$ cat config.mk
export PLATFORM = asap7
export DESIGN_NAME = spi_cmd_arbiter
export DESIGN_NICKNAME = d
export VERILOG_FILES = /design/src/rtl/spi_cmd_arbiter.sv
export SDC_FILE = /design/constraint.sdc
export NUM_CORES = 1
export LEC_CHECK = 0
export BUFFER_PORTS_ARGS = -buffer_cell BUFx2_ASAP7_75t_R
export CAP_MARGIN = 10
export CORE_UTILIZATION = 35
export CORNER = TC
export CTS_CLUSTER_DIAMETER = 50
export DETAILED_ROUTE_END_ITERATION = 10
export HOLD_SLACK_MARGIN = 6.0
export PLACE_DENSITY = 0.62
export SYNTH_ARGS = -nofsm -noshare
export SYNTH_HDL_FRONTEND = slang
export SYNTH_SLANG_ARGS = --single-unit
$ cat constraint.sdc
# times in ps, capacitances in fF
create_clock -name clk -period 663 [get_ports clk]
set_input_delay 33.15 -clock clk [delete_from_list [all_inputs] [get_ports clk]]
set_output_delay 33.15 -clock clk [all_outputs]
set_load 2 [all_outputs]
$ cat src/rtl/spi_cmd_arbiter.sv
// spi_cmd_arbiter: arbitrates two command requesters onto one SPI master, one transaction at a time
module spi_cmd_arbiter #(
  parameter int CMD_WIDTH  = 12,
  parameter int READ_WIDTH = 8,
  parameter int TIMEOUT    = 1024
) (
  input  logic                  clk,
  input  logic                  rst_n,
  input  logic [CMD_WIDTH-1:0]  req0_cmd,
  input  logic                  req0_vld,
  output logic                  req0_rdy,
  output logic                  req0_done,
  output logic [READ_WIDTH-1:0] req0_rdata,
  output logic                  req0_err,
  input  logic [CMD_WIDTH-1:0]  req1_cmd,
  input  logic                  req1_vld,
  output logic                  req1_rdy,
  output logic                  req1_done,
  output logic [READ_WIDTH-1:0] req1_rdata,
  output logic                  req1_err,
  output logic [CMD_WIDTH-1:0]  spi_cmd,
  output logic                  spi_cmd_vld,
  input  logic                  spi_cmd_rdy,
  input  logic                  spi_read_vld,
  input  logic [READ_WIDTH-1:0] spi_read_data,
  output logic                  busy,
  output logic                  owner
);
  localparam int CW = (TIMEOUT > 2) ? $clog2(TIMEOUT) : 1;
  typedef enum logic [1:0] {IDLE, ISSUE, WAIT_WR, WAIT_RD} state_e;
  state_e                  state_q, state_d;
  logic [CMD_WIDTH-1:0]    cmd_q, cmd_d;
  logic [CW-1:0]           cnt_q, cnt_d;
  logic                    owner_q, owner_d;
  logic                    done_q, done_d;
  logic                    err_q, err_d;
  logic [READ_WIDTH-1:0]   rdata_q, rdata_d;
  logic                    gnt, accept, good, tmo;
  // a tie goes to the requester that was not served last; rdy is forced low while in reset
  assign gnt      = (req0_vld && req1_vld) ? !owner_q : req1_vld;
  assign accept   = rst_n && state_q == IDLE && spi_cmd_rdy && (req0_vld || req1_vld);
  assign req0_rdy = accept && !gnt;
  assign req1_rdy = accept && gnt;
  // a write is finished when the master comes back ready after at least one busy cycle
  assign good = (state_q == WAIT_WR && spi_cmd_rdy && cnt_q != '0) || (state_q == WAIT_RD && spi_read_vld);
  assign tmo  = cnt_q == CW'(TIMEOUT - 1);
  assign spi_cmd_vld = state_q == ISSUE;
  assign spi_cmd     = spi_cmd_vld ? cmd_q : '0;
  assign busy        = state_q != IDLE;
  assign owner       = owner_q;
  assign req0_done   = done_q && !owner_q;
  assign req1_done   = done_q && owner_q;
  assign req0_err    = req0_done && err_q;
  assign req1_err    = req1_done && err_q;
  assign req0_rdata  = req0_done ? rdata_q : '0;
  assign req1_rdata  = req1_done ? rdata_q : '0;
  // next state; the completion report is registered so done lands on the first IDLE cycle
  always_comb begin
    state_d = state_q;
    cmd_d   = cmd_q;
    cnt_d   = cnt_q;
    owner_d = owner_q;
    done_d  = 1'b0;
    err_d   = 1'b0;
    rdata_d = '0;
    case (state_q)
      IDLE: if (accept) begin
        cmd_d   = gnt ? req1_cmd : req0_cmd;
        owner_d = gnt;
        state_d = ISSUE;
      end
      ISSUE: if (spi_cmd_rdy) begin
        cnt_d   = '0;
        state_d = cmd_q[CMD_WIDTH-1] ? WAIT_WR : WAIT_RD;
      end
      default: begin
        cnt_d = cnt_q + CW'(1);
        if (good || tmo) begin
          state_d = IDLE;
          done_d  = 1'b1;
          err_d   = !good;
          rdata_d = (good && state_q == WAIT_RD) ? spi_read_data : '0;
        end
      end
    endcase
  end
  // registers; reset drops any transaction in flight without reporting it
  always_ff @(posedge clk or negedge rst_n) begin
    if (!rst_n) begin
      state_q <= IDLE;
      cmd_q   <= '0;
      cnt_q   <= '0;
      owner_q <= 1'b1;
      done_q  <= 1'b0;
      err_q   <= 1'b0;
      rdata_q <= '0;
    end else begin
      state_q <= state_d;
      cmd_q   <= cmd_d;
      cnt_q   <= cnt_d;
      owner_q <= owner_d;
      done_q  <= done_d;
      err_q   <= err_d;
      rdata_q <= rdata_d;
    end
  end
endmodule

==> results of run 1 <==
## synthesized netlist by cell type (2+ instances only)
cell	count	area (sq um)
OAI21x1	6	0.700
OR4x1	2	0.204
OR2x2	3	0.262
AO21x1	6	0.525
AND2x2	9	0.787
NAND2x1	7	0.612
AOI211x1	12	2.10
AND4x1	3	0.306
AND3x1	6	0.525
OR3x1	5	0.437
NOR2x1	33	2.89
BUFx2	11	0.802
OA211x2	13	1.52
INVx1	16	0.700
AO32x1	6	0.700
DFFASRHQNx1	35	13.3
AOI21x1	14	1.63
OA21x2	6	0.612
## power by group
group / switching, mW / total (mW) / internal (mW)
logic: 0.0566 / 0.105 / 0.0480
clock network: 0.0226 / 0.0382 / 0.0156
registers: 0.0267 / 0.104 / 0.0770
total: 0.106 / 0.246 / 0.141
## logic make-up after synthesis
logic type                share of synthesized area
and+or+nand+nor                               0.210
AOI/OAI and AO/OA                             0.272
DFF                                           0.455
buffers and inverters                        0.0564
xor gates and xnor gates                    0.00549
other                                       0.00150
## state kept, by name, summed over array words and instances (netlist names)
register,flops
cmd_q,12
cnt_q,10
done_q,1
err_q,1
owner,1
rdata_q,8
state_q,2
## area by class of cell
cell class	instances	area [sq um]	area share
Tap cell	66	1.92	0.0481
Clock buffer	6	0.569	0.0142
Tie cell	35	1.53	0.0383
Timing Repair Buffer	104	7.58	0.190
Inverter	16	0.700	0.0175
Sequential cell	35	13.3	0.332
Multi-Input combinational cell	134	14.2	0.356
Clock inverter	2	0.175	0.00438
## worst paths after layout
path                       endpoint        start
min in group asynchronous  cmd_q[8]        rst_n
setup / recovery           req1_rdy   state_q[1]
setup reg to reg           cmd_q[3]   state_q[1]
max in group asynchronous     owner        rst_n
hold / removal             cmd_q[6]  req0_cmd[6]
hold reg to reg            cmd_q[5]     cmd_q[5]
## worst max-delay path: stages, from the launching register on
cell and delay, ps:
DFFASRHQNx1 117, AND3x1 34, NAND2x1 110, NOR2x1 39
BUFx2 33
## metrics by stage
step           std cells  setup WS, ps  utilization
2_1_floorplan        232           402            -
3_3_place_gp         360           295        0.458
3_5_place_dp         360           292        0.458
4_1_cts              390           236        0.487
5_1_grt              398           220        0.495
6_report             398           241        0.495
## routing by layer
layer	vias to the layer above	GRT usage	wire (microns)
M5	0	0.0332	56
M4	60	0.0222	48
M6	0	0	0
M2	1212	0.120	206
M3	146	0.129	309
M7	-	0	0
M1	921	-	-
## placed cells by master (no fill, tap or decap)
master / count
INVx5: 1
OA211x2: 13
NOR2x1: 33
OR2x2: 3
OR3x1: 5
XNOR2x2: 1
OA21x2: 6
NAND2x1: 7
OAI22x1: 1
AOI21x1: 14
AO32x1: 6
AO21x1: 6
AND2x2: 9
OR4x1: 2
OR5x1: 1
TIEHIx1: 35
INVx1: 16
BUFx2: 109
AND3x1: 6
BUFx10: 1
AOI211x1: 12
OAI21x1: 6
DFFASRHQNx1: 35
INVx3: 1
AND4x1: 3
==> impl_metrics.toml, run 1 <==
[die]
io_pins = 75
initial_utilization = 0.361
die_w_microns = 11.1
die_area_sq_um = 124
design.core.area_sq_um = 80.8
num_rows = 33
die_h_microns = 11.1

[grt]
first_global_vias = 2280
grt_remaining_overflow = 0
grt_max_degree = 37
grtUsageTotal = 0.0622
grt_pass1_wl_microns = 1000

[yosys]
synth.cell_area_sq_um = 29.2
yosys_warnings = 1
ys_seq_elements = 35
synth.yosys.seq_area_share = 0.455
postSynthAreaPerCell_sq_um = 0.147
ys.flop_type = "DFFASRHQNx1"
netlist_instances = 198
ys_types = 23
synthArstFlopShare = 1.00

[sta]
tns_ps = 0
worst_slew_pin_slew_ps = 249
hold_violations = 0
min_period_ps = 422
period_share = 0.637
rsz0062_at_grt = "no"
whs_ps = 15.3
fmax_mhz = 2370
setup_viol = 0
slew-limit-headroom = 0.223
final.setup_skew_ps = 5.13
maxSlewViolCount = 0

[min_path]
whs_path_depth = 4
min_path_type = "in -> reg"

[placed_design]
gp_congestion = 0.518
place_area_sq_um = 37.0
detailed_place_hpwl_microns = 472
port_buffers = 74

[finish]
drive_gt1_frac = 0.434
antenna_cells = 0
area_growth_pct = 37.0
fillCellCount = 476
fin_nets = 369
final_area_sq_um = 40.0

[setup_path]
rr_worst_depth = 4
arrival_ps = 389
cp-start-kind = "flip-flop"
worstSetupEndpointType = "output port"
crit_required_ps = 630
ff2ff_setup_slack_ps = 313
cp_max_fo = 26
crit_type = "reg -> out"

[clock_network]
cts_made_buffers = 5
cts.sinks = 35
cts_tree = "built"
clockRootBuffer = "BUFx2"
cts_resized = 0
insertion_delay_ps = 54
clkTransAtPathRegs_ps = 35
hold_buffers = 22
clockBufferDepth = 2
cts_max_level = 2
postCtsSetupBuffers = 0

[run]
maxCapViolations = 0

[route]
first_iter_violations = 45
drt.antenna.violating_nets = 0
wire_per_inst_microns = 1.56
num_vias = 2339
drc_errors = 0
vias_per_cell = 5.88
wl_microns = 621
firstDrtPassIters = 4

[power_and_ir_drop]
powerDensity_nw_per_um2 = 6160
power_mw = 0.246
leakage_nw = 27.2
vdd_ir_drop_max_mv = 1.55

[run_status]
status = "complete, no violations"
No activity file was read; power rests on OpenSTA's default activity.
==> inputs of run 2 (changes only) <==
Settings changed: PLACE_DENSITY 0.62 to 0.64.
Clock period 663 ps to 379 ps, I/O delays scaled along.
==> impl_metrics.toml, run 2 (synthesis results as in run 1) <==
[grt]
grt_pass1_wl_microns = 1040
grt_max_degree = 36
grtUsageTotal = 0.0641
grt_remaining_overflow = 0
first_global_vias = 2396

[die]
design.core.area_sq_um = 80.8
io_pins = 75
die_h_microns = 11.1
initial_utilization = 0.361
die_area_sq_um = 124
die_w_microns = 11.1
num_rows = 33

[power_and_ir_drop]
leakage_nw = 28.9
vdd_ir_drop_max_mv = 2.56
powerDensity_nw_per_um2 = 10400

[setup_path]
ff2ff_setup_slack_ps = 97
regToRegStartpoint = "cnt_q[0]"
crit_required_ps = 360
worstSetupEndpointType = "output port"
cp_max_fo = 12
crit_type = "reg -> out"
arrival_ps = 310
rr_worst_depth = 4
cp-start-kind = "flip-flop"
r2r-end = "state_q[1]"

[sta]
whs_ps = 8.09
worst_slew_pin_slew_ps = 147
setup_viol = 0
min_period_ps = 329
hold_violations = 0
layout_setup_ws_ps = 50.4
fmax_mhz = 3040
rsz0062_at_grt = "no"
maxSlewViolCount = 0
tns_ps = 0
slew-limit-headroom = 0.541
final.setup_skew_ps = 6.41
period_share = 0.867

[clock_network]
clockRootBuffer = "BUFx2"
hold_buffers = 43
clockBufferDepth = 2
insertion_delay_ps = 54
cts.sinks = 35
cts_made_buffers = 5
clkTransAtPathRegs_ps = 35
cts_tree = "built"
cts_max_level = 2
cts_resized = 0
postCtsSetupBuffers = 0

[route]
num_vias = 2385
firstDrtPassIters = 2
first_iter_violations = 60
drc_errors = 0
drt.antenna.violating_nets = 0
wire_per_inst_microns = 1.52
wl_microns = 634
vias_per_cell = 5.71

[run_status]
status = "complete, no violations"

[placed_design]
detailed_place_hpwl_microns = 471
pre_cts_slack_ps = 103
dp_cells = 365
gp_congestion = 0.519
port_buffers = 74

[finish]
reg.largest.list = "cmd_q (12), cnt_q (10), rdata_q (8)"
mostFrequentLayoutCells = "BUFx2 (124), DFFASRHQNx1 (35), TIEHIx1 (35)"
area_growth_pct = 41.9
largest_reg_flops = 12
top_register = "cmd_q"
antenna_cells = 0
fin_nets = 389
layout_commonest_cell = "BUFx2"
drive_gt1_frac = 0.466
final_cells = 418
fillCellCount = 479

[min_path]
min_path_type = "in -> async"

[run]
maxCapViolations = 0
==> run 2: cell count changes in the layout (fill, tap and decap cells not counted), sizes merged <==
| cell | previous run | this run |
|---|---|---|
| BUF | 110 | 129 |
| INV | 18 | 19 |
==> run 2: per-stage QoR <==
step / utilization / total power [mW] / area [sq um]
floorplan: - / 0.322 / 30.7
global placement: 0.464 / 0.369 / 37.5
detailed placement: 0.464 / 0.370 / 37.5
CTS: 0.511 / 0.432 / 41.3
global route: 0.512 / 0.450 / 41.4
finish: 0.512 / 0.430 / 41.4
==> run 2: layout make-up <==
| type | count | area, sq um | share of cell area |
|---|---|---|---|
| tap | 66 | 1.92 | 0.0465 |
| inverter | 16 | 0.700 | 0.0169 |
| multi-input combinational | 134 | 14.2 | 0.344 |
| clock inverter | 3 | 0.233 | 0.00563 |
| timing repair buffer | 124 | 9.17 | 0.221 |
| clock buffer | 5 | 0.365 | 0.00880 |
| sequential | 35 | 13.3 | 0.320 |
| tie | 35 | 1.53 | 0.0370 |
==> run 2: how the worst max path moves through the flow <==
stage / from / endpoint / slack (ps) / depth (start not counted)
after floorplan: cnt_q[0] / cnt_q[8] / 118 / 5
after global placement: cnt_q[0] / cnt_q[8] / 106 / 4
after detailed placement: cnt_q[0] / cnt_q[8] / 103 / 4
after CTS: state_q[0] / req1_rdy / 48 / 5
after global routing: state_q[0] / spi_cmd[11] / 35 / 4
final: state_q[0] / req1_rdy / 50 / 5
==> run 2: where the power goes <==
| group | internal, mW | switching, mW | total (mW) |
|---|---|---|---|
| logic | 0.0899 | 0.115 | 0.205 |
| registers | 0.135 | 0.0335 | 0.168 |
| clock network | 0.0169 | 0.0400 | 0.0569 |
| total | 0.241 | 0.188 | 0.430 |
==> run 2: worst max-delay path, stage by stage, from the launching register on <==
cell	delay (ps)
DFFASRHQNx1	82
AND3x1	29
NAND2x1	56
BUFx6f	43
NOR2x1	15
BUFx2	31
==> run 2: per-layer routing <==
| metal | part of all wire | track usage | routed length (microns) | up-vias |
|---|---|---|---|---|
| M7 | 0 | 0 | 0 | - |
| M6 | 0.0032 | 0.00627 | 2 | 0 |
| M5 | 0.087 | 0.0346 | 55 | 6 |
| M4 | 0.071 | 0.0163 | 45 | 64 |
| M3 | 0.48 | 0.131 | 302 | 108 |
| M2 | 0.36 | 0.127 | 228 | 1246 |
| M1 | - | - | - | 961 |
